## src/rtl/rf_seq_pkg.sv

```systemverilog
// Shared encodings for the register-file sequencer: FSM state codes and
// command opcodes.
package rf_seq_pkg;

    typedef enum logic [2:0] {
        S_IDLE   = 3'd0,
        S_READ_A = 3'd1,
        S_READ_B = 3'd2,
        S_EXEC   = 3'd3,
        S_WRITE  = 3'd4
    } state_e;

    typedef enum logic [1:0] {
        OP_MOVI = 2'b00,
        OP_MOV  = 2'b01,
        OP_ADD  = 2'b10,
        OP_AND  = 2'b11
    } op_e;

    function automatic logic op_needs_b(input op_e op);
        return (op == OP_ADD) || (op == OP_AND);
    endfunction

endpackage

```

## src/rtl/rf_seq_alu.sv

```systemverilog
// Combinational result/flag generator for the sequencer's EXEC step.
// V is meaningful only for ADD; every other op reports 0.
module rf_seq_alu
    import rf_seq_pkg::*;
#(
    parameter int W = 16
) (
    input  op_e                  i_op,
    input  logic signed [W-1:0]  i_a,
    input  logic signed [W-1:0]  i_b,
    input  logic        [W-1:0]  i_imm,
    output logic        [W-1:0]  o_result,
    output logic                 o_z,
    output logic                 o_n,
    output logic                 o_v
);

    logic signed [W-1:0] w_sum;

    // Two same-signed operands producing a differently-signed sum overflowed.
    function automatic logic add_ovf(input logic signed [W-1:0] a,
                                     input logic signed [W-1:0] b,
                                     input logic signed [W-1:0] s);
        return (a[W-1] == b[W-1]) && (s[W-1] != a[W-1]);
    endfunction

    assign w_sum = i_a + i_b;

    always_comb begin
        o_result = i_imm;
        o_v      = 1'b0;
        case (i_op)
            OP_MOVI: o_result = i_imm;
            OP_MOV:  o_result = i_a;
            OP_ADD: begin
                o_result = w_sum;
                o_v      = add_ovf(i_a, i_b, w_sum);
            end
            OP_AND:  o_result = i_a & i_b;
            default: o_result = i_imm;
        endcase
    end

    assign o_z = (o_result == '0);
    assign o_n = o_result[W-1];

endmodule

```

## src/rtl/rf_sequencer.sv

```systemverilog
// Command-driven initiator for an 8x16 register file: reads up to two
// sources, computes one result, writes it back and pulses done.
module rf_sequencer
    import rf_seq_pkg::*;
#(
    parameter int W  = 16,
    parameter int AW = 3
) (
    input  logic          clk,
    input  logic          rst_n,
    input  logic          cmd_valid,
    output logic          cmd_ready,
    input  logic [1:0]    cmd_op,
    input  logic [AW-1:0] cmd_rd,
    input  logic [AW-1:0] cmd_rs1,
    input  logic [AW-1:0] cmd_rs2,
    input  logic [W-1:0]  cmd_imm,
    output logic [AW-1:0] rf_readnum,
    input  logic [W-1:0]  rf_data_out,
    output logic [AW-1:0] rf_writenum,
    output logic          rf_write,
    output logic [W-1:0]  rf_data_in,
    output logic          done,
    output logic [W-1:0]  result,
    output logic          flag_z,
    output logic          flag_n,
    output logic          flag_v
);

    state_e        r_state;
    state_e        w_state_nxt;
    op_e           r_op;
    logic [AW-1:0] r_rd;
    logic [AW-1:0] r_rs1;
    logic [AW-1:0] r_rs2;
    logic [W-1:0]  r_imm;
    logic [W-1:0]  r_a;
    logic [W-1:0]  r_b;
    logic [W-1:0]  r_result;
    logic          r_z;
    logic          r_n;
    logic          r_v;
    logic          r_done;
    logic          w_accept;
    logic [W-1:0]  w_alu_result;
    logic          w_alu_z;
    logic          w_alu_n;
    logic          w_alu_v;

    assign w_accept = cmd_valid && (r_state == S_IDLE);

    always_ff @(posedge clk or negedge rst_n) begin
        if (!rst_n) r_state <= S_IDLE;
        else        r_state <= w_state_nxt;
    end

    always_comb begin
        w_state_nxt = r_state;
        case (r_state)
            S_IDLE: begin
                if (cmd_valid)
                    w_state_nxt = (op_e'(cmd_op) == OP_MOVI) ? S_EXEC : S_READ_A;
            end
            S_READ_A: w_state_nxt = op_needs_b(r_op) ? S_READ_B : S_EXEC;
            S_READ_B: w_state_nxt = S_EXEC;
            S_EXEC:   w_state_nxt = S_WRITE;
            S_WRITE:  w_state_nxt = S_IDLE;
            default:  w_state_nxt = S_IDLE;
        endcase
    end

    // Command latch, operand capture and EXEC result/flag registers.
    always_ff @(posedge clk or negedge rst_n) begin
        if (!rst_n) begin
            r_op     <= OP_MOVI;
            r_rd     <= '0;
            r_rs1    <= '0;
            r_rs2    <= '0;
            r_imm    <= '0;
            r_a      <= '0;
            r_b      <= '0;
            r_result <= '0;
            r_z      <= 1'b0;
            r_n      <= 1'b0;
            r_v      <= 1'b0;
            r_done   <= 1'b0;
        end else begin
            r_done <= (r_state == S_WRITE);
            if (w_accept) begin
                r_op  <= op_e'(cmd_op);
                r_rd  <= cmd_rd;
                r_rs1 <= cmd_rs1;
                r_rs2 <= cmd_rs2;
                r_imm <= cmd_imm;
            end
            if (r_state == S_READ_A) r_a <= rf_data_out;
            if (r_state == S_READ_B) r_b <= rf_data_out;
            if (r_state == S_EXEC) begin
                r_result <= w_alu_result;
                r_z      <= w_alu_z;
                r_n      <= w_alu_n;
                r_v      <= w_alu_v;
            end
        end
    end

    rf_seq_alu #(
        .W (W)
    ) u_alu (
        .i_op     (r_op),
        .i_a      (r_a),
        .i_b      (r_b),
        .i_imm    (r_imm),
        .o_result (w_alu_result),
        .o_z      (w_alu_z),
        .o_n      (w_alu_n),
        .o_v      (w_alu_v)
    );

    // Write enable is decoded straight from state so an async reset kills it at once.
    assign cmd_ready   = (r_state == S_IDLE);
    assign rf_readnum  = (r_state == S_READ_B) ? r_rs2 : r_rs1;
    assign rf_write    = (r_state == S_WRITE);
    assign rf_writenum = r_rd;
    assign rf_data_in  = r_result;
    assign done        = r_done;
    assign result      = r_result;
    assign flag_z      = r_z;
    assign flag_n      = r_n;
    assign flag_v      = r_v;

endmodule

```

## config.mk

```make
export PLATFORM = ihp-sg13g2
export DESIGN_NAME = rf_sequencer
export DESIGN_NICKNAME = d
export VERILOG_FILES = /design/src/rtl/rf_seq_pkg.sv /design/src/rtl/rf_seq_alu.sv /design/src/rtl/rf_sequencer.sv
export SDC_FILE = /design/constraint.sdc
export NUM_CORES = 1
export LEC_CHECK = 0
export BUFFER_PORTS_ARGS = -buffer_cell sg13g2_buf_2
export CORE_ASPECT_RATIO = 1.2
export CORE_MARGIN = 20
export CORE_UTILIZATION = 58
export CTS_CLUSTER_SIZE = 5
export DETAILED_ROUTE_END_ITERATION = 7
export PLACE_DENSITY = 0.85
export RECOVER_POWER = 25
export REMOVE_ABC_BUFFERS = 1
export SYNTH_ARGS = -nofsm -noshare
export SYNTH_HDL_FRONTEND = slang
export SYNTH_SLANG_ARGS = --single-unit
```

## constraint.sdc

```tcl
create_clock -name clk -period 2.1 [get_ports clk]
set_clock_uncertainty 0.05 [all_clocks]
set_input_delay 0.21 -clock clk [delete_from_list [all_inputs] [get_ports clk]]
set_output_delay 0.21 -clock clk [all_outputs]
set_load 0.03 [all_outputs]
```

# == After elaboration in Yosys (flattened, before gate mapping) ==
# Cells that the tools add are included.
# op_classes
n_addsub,1
bitwise,1
mux,7
n_reduce_logical,7
eq_ne,10
# op_table
op,count
one-hot mux 16 bit (4 select lines),1
adder 16 bit,1
AND 16 bit,1
logical NOT 16 bit,1
one-hot mux 3 bit (4 select lines),1
equality test 3 x 2 -> 1 bit (second input constant),2
two-way mux 3 bit,2
equality test 2 bit (second input constant),2
logical NOT 2 bit,2
equality test 3 x 1 -> 1 bit (second input constant),1
equality test 3 bit (second input constant),1
logical NOT 3 bit,1
equality test 2 x 1 -> 1 bit (second input constant),1
logical AND 1 bit,2
two-way mux 1 bit,2
two-way mux 2 bit,1
!= test 2 bit (second input constant),1
equality test 1 bit,1
logical OR 1 bit,1
!= test 1 bit,1
# word_totals
register_bits,82
output_inout_bits,44

# == Logic depth before layout (Yosys ltp) ==
# Gate-level depths: netlist of run 1.
# depth
depth_word,4
depth_mapped,13

# == Cells and area by module ==
# From an unflattened synthesis of run 1, not the netlist that was laid out.
# hier_totals
cells_unflattened,512
hier_area_um2,8964.8
# by_module_without_submodules
mod,cells_each,instances,seq_area_each_um2,area_per_inst_um2
rf_sequencer,205,1,4017.1,6014.7
rf_seq_alu,307,1,0.0,2950.1

# == Least setup slack after synthesis of run 1 ==
# No wires, ideal clock.
# synth_timing
path_type,flip-flop to flip-flop
start,register r_b[2]
end,"register r_z, in the netlist flag_z"
path_stages_with_launch,13
slack_ns,0.335
setup_ns,0.131
period_less_slack_ns,1.765
arrival_time_ns,1.584
path_buffers,2
cell_sequence,dfrbpq_1 buf_16 a21oi_2 o21ai_1 or4_1 a221oi_1 buf_4 nor2_2 mux2_1 nand4_1 nor4_1 nand4_1 o21ai_1
# synth_via
elab_chain_len,3
word_cells_on_any_way,4
classes_between,add/sub: 1; mux: 1; bitwise: 1; reduce/logical: 1
# synth_lines
element,line_no,text
"start, declared",rf_sequencer.sv:38,logic [W-1:0] r_b;
"start signal, assigned",rf_sequencer.sv:97,if (r_state == S_READ_B) r_b <= rf_data_out;
adder 16 bit / AND 16 bit (equally long branches),"rf_seq_alu.sv:27, rf_seq_alu.sv:39",
one-hot mux 16 bit (4 select lines) (*),rf_seq_alu.sv:32,case (i_op)
logical NOT 16 bit (*),rf_seq_alu.sv:44,assign o_z = (o_result == '0);
"end signal, assigned",rf_sequencer.sv:100,r_z <= w_alu_z;
"end, declared",rf_sequencer.sv:40,logic r_z;
# Every way passes the cells marked *; elsewhere a longest branch is shown, timed or not.
# A chain may end at the register's enable or synchronous reset.

# == Final worst setup path of run 1 ==
# layout_timing
start,register r_a[6]
end,"register r_z, in the netlist flag_z"
# layout_via
elab_chain_len,3
word_cells_on_any_way,4
classes_between,add/sub: 1; mux: 1; bitwise: 1; reduce/logical: 1
# layout_lines
element,line_no,text
"start, declared",rf_sequencer.sv:37,logic [W-1:0] r_a;
"start signal, assigned",rf_sequencer.sv:96,if (r_state == S_READ_A) r_a <= rf_data_out;
adder 16 bit / AND 16 bit (equally long branches),"rf_seq_alu.sv:27, rf_seq_alu.sv:39",
one-hot mux 16 bit (4 select lines) (*),rf_seq_alu.sv:32,
logical NOT 16 bit (*),rf_seq_alu.sv:44,
# Marked as above.

==> flow_summary.yaml, run 1 <==
logic_synthesis:
  yosysWarningCount: 1
  ys_types: 36
  synth_area_um2: 9080
  syn_avg_cell_area_um2: 16.3
  seq_area_frac_synth_pct: 43.7
  postSynthCellCount: 558
  synth.ff_latch_count: 81
power_and_ir_drop:
  comb_power_share_pct: 46.9
  pwrdens_nw_per_um2: 834
  intPower_w: 0.00558
  max-vdd-ir-drop_uv: 7190
  power.share.clock_pct: 11.5
  sw_frac_of_total_pct: 37.1
  share_seq_of_total_power_pct: 41.6
  power.leakage_nw: 351
  switching_power_w: 0.00329
clock_tree:
  cts.sink_count: 81
  worst_setup_hold_path_clk_slew_ns: 0.04
  worstSkewPairLatency_ns: 0.35
  cts_buffers: 17
  tritoncts: "built"
  cts_max_path_buffers: 2
  ctsHtreeMaxLevel: 4
  cts.root.buffer_cell: "buf_4"
setup_path:
  cp.buffers_inverters: 0
  timing.critical_path.slowest_cell_delay_ns: 0.27
  worstPathCellList: "nand2_2 -> a221oi_1 -> and3_2 -> a221oi_1 -> o21ai_1 -> a21o_1 -> nand4_1 -> nor4_1 -> nand4_1 -> o21ai_1"
  endpoint_kind: "register"
  critPathTopFamily: "simple AND/OR/NAND/NOR gates"
  timing.critical_path.required_ns: 2.26
  slowest_cell_on_crit_path: "dfrbpq_1"
  worstSetupStartpointType: "register"
  worst-setup-path-type: "reg2reg"
  crit_fanout: 7
  arrival_ns: 2.13
timing:
  post-route-min-period_ns: 1.97
  hold_viol_final: 0
  pins_over_their_fanout_limit: 1
  timing_max_transition_violations_final: 0
  max-slew-margin-rel_pct: 83.5
  post-route-period-util_pct: 94.0
  setup_viol: 0
  tightest_slew_ns: 0.413
  maxClockFrequency_mhz: 507
placed_design:
  post-place-cells: 633
  dp_hpwl_um: 14700
  postPlaceCellArea_um2: 9570
  finalWeightedCongestion: 0.548
  place.port_buffers: 89
run_status:
  status: "finished with violations"
  violations: "max-fanout violations"
floorplan:
  design.core.area_um2: 15100
  tap-cell-count: 0
  effective_utilization_at_floorplan_pct: 60.3
  floorplan.die.height_um: 177
  die-area_um2: 27300
  number_of_core_rows: 35
  boundaryPins: 90
  dieWidth_um: 154
cells_and_area:
  synthToLayoutAreaGrowth_pct: 17.2
  layout.cells.most_common_list: "buf_2, dfrbpq_1, mux2_1"
  insertedDiodeCount: 0
  finalInstanceArea_um2: 10600
  final_nets: 735
  fin_cells: 702
  final_common_cell: "buf_2"
  num-fill-cells: 694
  final_layout_size_suffix_gt1_share_pct: 17.5
detailed_routing:
  final_antenna_net_count: 0
  route.detailed.vias_per_inst: 6.57
  vias: 4612
  initialDrtViolationCount: 313
  detail_route.drc_violations: 0
  postRouteWirelength_um: 19400
  drt_pass1_iterations: 4
  routedWlPerCell_um: 27.7
flow_run:
  drv_cap: 0
global_routing:
  first_pass_grt_wire_length_um: 28900
  initial_antenna_violation_count: 0
  gr-usage-all-layers_pct: 9.27
  grt_start_max_net_pins: 17
  via_count_of_the_first_global_routing_pass: 4371
  grt_overflow_total: 0
hold_path:
  hold_path_class: "in2reg"
## metal layers
layer | wire (um) | global-route usage [%] | vias up
Metal2 | 10600 | 25.2 | 2153
Metal3 | 7640 | 13.1 | 190
Metal4 | 1130 | 0.388 | 2
Metal5 | 5 | 0 | -
Metal1 | - | - | 2267
## synth_stat cells (all sizes together)
| cell | number | share of area (%) |
|---|---|---|
| nand4 | 9 | 1.1 |
| inv | 23 | 1.4 |
| a22oi | 10 | 1.2 |
| and4 | 3 | 0.48 |
| nand2b | 16 | 1.6 |
| a21oi | 29 | 3.0 |
| nor2b | 4 | 0.40 |
| a221oi | 14 | 2.2 |
| nor4 | 7 | 0.96 |
| o21ai | 57 | 5.7 |
| xnor2 | 5 | 0.80 |
| mux2 | 66 | 13 |
| nand3 | 15 | 1.5 |
| buf | 71 | 8.1 |
| nand3b | 4 | 0.56 |
| or2 | 6 | 0.60 |
| and3 | 4 | 0.56 |
| a21o | 13 | 1.8 |
| nor2 | 33 | 2.7 |
| or4 | 2 | 0.32 |
| or3 | 3 | 0.42 |
| and2 | 11 | 1.1 |
| dfrbpq | 81 | 44 |
| xor2 | 5 | 0.80 |
| nor3 | 11 | 1.3 |
| nand2 | 56 | 4.5 |
## metrics by stage
stage / setup WS, ns / utilization, % / setup TNS [ns] / hold WS (ns) / power (W)
2_1_floorplan: 0.174 / - / 0 / 0.226 / 0.00637
3_3_place_gp: 0.129 / 63.6 / 0 / 0.228 / 0.00749
3_5_place_dp: 0.0212 / 63.6 / 0 / 0.236 / 0.00766
4_1_cts: 0.00751 / 67.8 / 0 / 0.000204 / 0.00871
5_1_grt: -0.0201 / 70.6 / -0.0201 / 0.000790 / 0.00934
6_report: 0.126 / 70.6 / 0 / 0.0203 / 0.00886
## registers in the layout, summed over array words and instances (netlist names)
name	cells
rf_writenum	3
r_rs1	3
r_state	3
result	16
r_imm	16
r_rs2	3
r_op	2
flag_v	1
r_a	16
done	1
r_b	16
flag_z	1
## cells by family (layout without fill, tap and decap cells)
group	Yosys count	after routing	share of synthesized area [%]
AOI/OAI and AO/OA	123	123	14.0
xor gates and xnor gates	10	10	1.60
buffers and inverters	94	238	9.44
DFF	81	81	43.7
muxes	66	66	13.2
and+or+nand+nor	184	184	18.1
## what timing repair did
item | 4_1_cts | 5_1_grt
hold buffers | 10 | 23
endpoints found under the setup margin | 0 | 2
setup buffers | 0 | 4
gates resized for setup | 0 | 8
endpoints found under the hold margin | 14 | 28
## cell type report
cell class	count	area, um2	area share [%]
Clock buffer	17	392	3.69
Clock inverter	15	81.6	0.768
Inverter	23	127	1.19
Multi-Input combinational cell	383	4270	40.1
Sequential cell	81	3980	37.4
Timing Repair Buffer	183	1790	16.8
## power groups by stage
| stage | registers (W) | logic, W | clock network, W |
|---|---|---|---|
| after floorplan | 0.00392 | 0.00245 | 0 |
| after global placement | 0.00364 | 0.00385 | 0 |
| after detailed placement | 0.00369 | 0.00397 | 0 |
| after CTS | 0.00367 | 0.00401 | 0.00103 |
| after global routing | 0.00377 | 0.00448 | 0.00109 |
| final | 0.00369 | 0.00416 | 0.00102 |
## final timing paths
path / endpoint / start / cells after the start / slack (ns)
worst max-delay path: flag_z$_DFFE_PN0P_ / r_a[6]$_DFFE_PN0P_ / 10 / 0.13
worst min-delay path: r_a[12]$_DFFE_PN0P_ / rf_data_out[12] / 2 / 0.02
worst max register to register: flag_z$_DFFE_PN0P_ / r_a[6]$_DFFE_PN0P_ / 10 / 0.13
worst min register to register: flag_v$_DFFE_PN0P_ / flag_v$_DFFE_PN0P_ / 2 / 0.23
max in group asynchronous: r_b[11]$_DFFE_PN0P_ / rst_n / 4 / 1.16
min in group asynchronous: r_imm[4]$_DFFE_PN0P_ / rst_n / 1 / 0.15
(Power assumes the default switching activity.)
==> run 2, diff against run 1 <==
--- a/config.mk
+++ b/config.mk
@@ -6,7 +6,6 @@
 export NUM_CORES = 1
 export LEC_CHECK = 0
 export BUFFER_PORTS_ARGS = -buffer_cell sg13g2_buf_2
-export CORE_ASPECT_RATIO = 1.2
 export CORE_MARGIN = 20
 export CORE_UTILIZATION = 58
 export CTS_CLUSTER_SIZE = 5
==> run 2 against run 1 <==
Net effect:
- the flow still finishes with violations (max-fanout violations)
- count of clock-buffer cells in the layout stayed put
- largest power group unchanged
- combinational power is 3% higher
- die area shrank 0.15%
- clock power about the same
- register-to-register slack worse by 0.06 ns
- sequential power grew 1%
- first-iteration DRC count up 27%
- wire length up 7.8%
- via count rose by 4.0%
- worst setup slack got worse by 0.061 ns
- sequential share of layout area barely moved
- highest routed layer is now Metal4
==> flow_summary.yaml, run 2 (synthesis results as in run 1) <==
run_status:
  status: "finished with violations"
  violations: "max-fanout violations"
setup_path:
  crit_fanout: 7
  arrival_ns: 2.19
  worstSetupStartpointType: "register"
  timing.critical_path.required_ns: 2.25
  endpoint_kind: "register"
  worst-r2r-setup-slack_ns: 0.06
  worst-setup-path-type: "reg2reg"
floorplan:
  effective_utilization_at_floorplan_pct: 60.1
  boundaryPins: 90
  design.core.area_um2: 15100
  tap-cell-count: 0
  dieWidth_um: 165
  number_of_core_rows: 32
  floorplan.die.height_um: 165
  die-area_um2: 27300
timing:
  timing_max_transition_violations_final: 0
  hold_viol_final: 0
  tightest_slew_ns: 0.474
  maxClockFrequency_mhz: 491
  post-route-min-period_ns: 2.04
  worst_slack_on_hold_paths_ns: 0.0159
  post-route-period-util_pct: 96.9
  max-slew-margin-rel_pct: 81.1
  final_critical_path_setup_slack_ns: 0.0649
  setup_viol: 0
  pins_over_their_fanout_limit: 1
clock_tree:
  worstSkewPairLatency_ns: 0.34
  cts_max_path_buffers: 2
  worst_setup_hold_path_clk_slew_ns: 0.04
  cts.sink_count: 81
  ctsHtreeMaxLevel: 4
  tritoncts: "built"
  cts.root.buffer_cell: "buf_4"
  cts_buffers: 17
cells_and_area:
  final_layout_size_suffix_gt1_share_pct: 19.2
  layout.cells.most_common_list: "buf_2, dfrbpq_1, mux2_1, buf_1, o21ai_1"
  insertedDiodeCount: 0
  final_nets: 740
  final_common_cell: "buf_2"
  synthToLayoutAreaGrowth_pct: 17.8
placed_design:
  post-place-ws_ns: 0.0583
  finalWeightedCongestion: 0.560
  dp_hpwl_um: 14900
  place.port_buffers: 89
global_routing:
  via_count_of_the_first_global_routing_pass: 4454
  gr-usage-all-layers_pct: 9.70
  first_pass_grt_wire_length_um: 29900
  initial_antenna_violation_count: 0
  grt_overflow_total: 0
  grt_start_max_net_pins: 17
power_and_ir_drop:
  power.leakage_nw: 363
  pwrdens_nw_per_um2: 846
  max-vdd-ir-drop_uv: 18000
  power_w: 0.00905
detailed_routing:
  detail_route.drc_violations: 0
  vias: 4795
  route.detailed.vias_per_inst: 6.78
  final_antenna_net_count: 0
  postRouteWirelength_um: 20900
  routedWlPerCell_um: 29.6
  initialDrtViolationCount: 396
  drt_pass1_iterations: 5
hold_path:
  hold_path_class: "in2reg"
flow_run:
  drv_cap: 0
==> run 2: changes by cell type in the layout (fill, tap and decap cells not counted), moves of 2 or more <==
| cell | before | now |
|---|---|---|
| inv_1 | 37 | 35 |
| nor2_2 | 2 | 5 |
| dfrbpq_2 | 4 | 13 |
| dfrbpq_1 | 77 | 68 |
| nor2_1 | 31 | 28 |
| inv_2 | 1 | 3 |
| buf_1 | 60 | 66 |
==> run 2: area by class of cell <==
type	count	area, um2
Fill cell	642	4410
Sequential cell	81	3990
Timing Repair Buffer	188	1820
Clock inverter	15	81.6
Multi-Input combinational cell	383	4270
Inverter	23	131
Clock buffer	17	392
==> run 2: worst max-delay path: stages (launching register included) <==
cell and delay, ns:
dfrbpq_1 0.24, a21o_1 0.15, a221oi_1 0.20, o21ai_1 0.11
a221oi_1 0.28, or3_1 0.20, a21o_1 0.11, nand4_1 0.18
nor4_2 0.19, nand4_1 0.13, o21ai_1 0.07
==> run 2: worst paths after layout <==
kind | cells past startpoint | from | endpoint
min in group asynchronous | 1 | rst_n | flag_v$_DFFE_PN0P_
worst max-delay path | 10 | r_b[10]$_DFFE_PN0P_ | flag_z$_DFFE_PN0P_
worst min-delay path | 2 | cmd_imm[8] | r_imm[8]$_DFFE_PN0P_
worst max register to register | 10 | r_b[10]$_DFFE_PN0P_ | flag_z$_DFFE_PN0P_
max in group asynchronous | 3 | rst_n | r_b[7]$_DFFE_PN0P_
worst min register to register | 2 | result[6]$_DFFE_PN0P_ | result[6]$_DFFE_PN0P_
==> run 2: routing by layer <==
metal	wire length [um]	GRT usage [%]	up-vias
Metal1	-	-	2266
Metal2	11100	24.8	2308
Metal5	0	0	-
Metal4	1170	0.371	0
Metal3	8700	14.8	221
==> run 2: what timing repair did <==
item / in CTS / in global routing
endpoints found under the hold margin: 12 / 24
setup buffers: 0 / 17
setup endpoints to repair: 0 / 1
gates resized for setup: 0 / 21
hold buffers: 8 / 24
==> run 2: metrics by stage <==
step                      area (um2)  setup TNS, ns  util, %  cells
final                          10700              0     70.8    707
after global placement          9510              0     63.0    626
after floorplan                 8340              0        -    487
after detailed placement        9510              0     63.0    626
after global routing           10700        -0.0876     70.8    707
after CTS                      10100              0     67.0    666
==> run 2: power by group <==
group	total (W)	switching (W)	internal, W
registers	0.00373	0.000556	0.00318
logic	0.00428	0.00242	0.00186
clock network	0.00103	0.000435	0.000596
==> run 3, diff against run 2 <==
--- a/config.mk
+++ b/config.mk
@@ -10,9 +10,10 @@
 export CORE_UTILIZATION = 58
 export CTS_CLUSTER_SIZE = 5
 export DETAILED_ROUTE_END_ITERATION = 7
-export PLACE_DENSITY = 0.85
+export PLACE_DENSITY_LB_ADDON = 0.1
 export RECOVER_POWER = 25
 export REMOVE_ABC_BUFFERS = 1
+export SLEW_MARGIN = 20
 export SYNTH_ARGS = -nofsm -noshare
 export SYNTH_HDL_FRONTEND = slang
 export SYNTH_SLANG_ARGS = --single-unit
==> run 3 against run 2 <==
Net effect:
- the flow still finishes with violations (max-fanout violations)
- worst setup slack better by 0.066 ns
- register-to-register slack better by 0.07 ns
- combinational power down 3%
- cell count down 0.42%
- sequential power down 2%
- via count down 4.7%
- cell area down 0.14%
- critical path type unchanged
- largest power group unchanged
- highest routed layer is now Metal5
==> flow_summary.yaml, run 3 (synthesis results as in run 1) <==
cells_and_area:
  footprint_of_the_multi_input_gates_um2: 4260
  final_common_cell: "buf_2"
  insertedDiodeCount: 0
  num-fill-cells: 701
  synthToLayoutAreaGrowth_pct: 17.6
  final_layout_size_suffix_gt1_share_pct: 17.5
  layout.cells.most_common_list: "buf_2, dfrbpq_1, mux2_1"
  register_area_um2: 3980
  final_nets: 737
  finalInstanceArea_um2: 10700
power_and_ir_drop:
  power.share.clock_pct: 11.7
  max-vdd-ir-drop_uv: 11900
  pwrdens_nw_per_um2: 829
  comb_power_share_pct: 46.9
  sw_frac_of_total_pct: 37.1
  switching_power_w: 0.00329
  intPower_w: 0.00557
  power.leakage_nw: 352
  share_seq_of_total_power_pct: 41.4
timing:
  pins_over_their_fanout_limit: 1
  timing_max_transition_violations_final: 0
  max-slew-margin-rel_pct: 81.5
  tightest_slew_ns: 0.463
  setup_viol: 0
  post-route-min-period_ns: 1.97
  post-route-period-util_pct: 93.8
  maxClockFrequency_mhz: 508
  final_critical_path_setup_slack_ns: 0.131
  rsz_0062_raised_after_global_routing: "no"
  hold_viol_final: 0
floorplan:
  dieWidth_um: 165
  effective_utilization_at_floorplan_pct: 60.1
  tap-cell-count: 0
  floorplan.die.height_um: 165
  die-area_um2: 27300
  design.core.area_um2: 15100
  number_of_core_rows: 32
  boundaryPins: 90
clock_tree:
  ctsHtreeMaxLevel: 4
  cts.sink_count: 81
  worstSkewPairLatency_ns: 0.34
  tritoncts: "built"
  worst_setup_hold_path_clk_slew_ns: 0.03
  cts_buffers: 17
  cts.root.buffer_cell: "buf_4"
  cts_max_path_buffers: 2
setup_path:
  endpoint_kind: "register"
  crit_fanout: 8
  arrival_ns: 2.12
  timing.critical_path.required_ns: 2.25
  worst-setup-path-type: "reg2reg"
  worst_setup_path_startpoint: "r_a[3]$_DFFE_PN0P_"
  regToRegStartpoint: "r_a[3]$_DFFE_PN0P_"
  worstSetupStartpointType: "register"
detailed_routing:
  routedWlPerCell_um: 27.8
  vias: 4572
  postRouteWirelength_um: 19600
  initialDrtViolationCount: 323
  detail_route.drc_violations: 0
  route.detailed.vias_per_inst: 6.49
  drt_pass1_iterations: 4
  final_antenna_net_count: 0
run_status:
  violations: "max-fanout violations"
  status: "finished with violations"
global_routing:
  initial_antenna_violation_count: 0
  gr-usage-all-layers_pct: 9.73
  via_count_of_the_first_global_routing_pass: 4417
  grt_start_max_net_pins: 17
  first_pass_grt_wire_length_um: 30000
  grt_overflow_total: 0
placed_design:
  finalWeightedCongestion: 0.514
  post-place-ws_ns: -0.00291
  postPlaceCellArea_um2: 9580
  place.port_buffers: 89
  dp_hpwl_um: 15100
hold_path:
  hold_path_class: "in2reg"
  worstHoldStart: "rf_data_out[12]"
flow_run:
  drv_cap: 0
## run 3: cell types whose count changed in the layout (fill, tap and decap cells not counted), sizes merged
| cell | before | now |
|---|---|---|
| buf | 173 | 166 |
| dlygate4sd3 | 32 | 36 |
## run 3: final cells by class
class	count	area share, %
Multi-Input combinational cell	383	39.9
Sequential cell	81	37.3
Timing Repair Buffer	185	17.2
Clock buffer	17	3.67
Inverter	23	1.19
Clock inverter	15	0.765
## run 3: worst max-delay path, stage by stage (launching register included)
cell and delay [ns]:
dfrbpq_1 0.21, inv_1 0.09, o21ai_1 0.10, or4_1 0.23, buf_2 0.12, a221oi_1 0.26
nand3_1 0.14, nand2b_1 0.09, nand3_1 0.14, nor4_2 0.20, nand4_1 0.15, o21ai_1 0.06
## run 3: per-stage QoR
stage | cells | total power (W) | hold slack (ns) | util, % | TNS, ns
floorplan | 487 | 0.00637 | 0.226 | - | 0
global placement | 634 | 0.00758 | 0.230 | 63.4 | 0
detailed placement | 634 | 0.00771 | 0.234 | 63.4 | -0.00291
CTS | 676 | 0.00879 | 0.000197 | 67.7 | 0
global route | 704 | 0.00939 | -0.00339 | 70.7 | 0
finish | 704 | 0.00885 | 0.0284 | 70.7 | 0
## run 3: power groups by stage
stage	logic, W	registers, W	clock network, W
CTS	0.00409	0.00365	0.00105
detailed placement	0.00405	0.00367	0
global route	0.00453	0.00375	0.00111
floorplan	0.00245	0.00392	0
global placement	0.00395	0.00363	0
finish	0.00415	0.00366	0.00103
## run 3: path summary, 6_finish.rpt
| path | to | slack, ns | cells past startpoint |
|---|---|---|---|
| worst max-delay path | flag_z$_DFFE_PN0P_ | 0.13 | 11 |
| worst min-delay path | r_a[12]$_DFFE_PN0P_ | 0.03 | 2 |
| worst max register to register | flag_z$_DFFE_PN0P_ | 0.13 | 11 |
| worst min register to register | result[8]$_DFFE_PN0P_ | 0.24 | 2 |
| max in group asynchronous | r_imm[9]$_DFFE_PN0P_ | 1.25 | 3 |
| min in group asynchronous | r_rs1[2]$_DFFE_PN0P_ | 0.20 | 1 |
## run 3: layer usage
layer	vias up	wire, um	GRT usage, %
Metal1	2261	-	-
Metal2	2136	10200	24.9
Metal5	-	8	0
Metal3	173	8410	15.1
Metal4	2	957	0.118
## run 3: what timing repair did
action / 4_1_cts / 5_1_grt
resized for setup: 1 / 7
hold buffers: 10 / 26
endpoints found under the hold margin: 13 / 27
setup buffers: 0 / 2
pin swaps: 0 / 4
setup endpoints to repair: 1 / 1
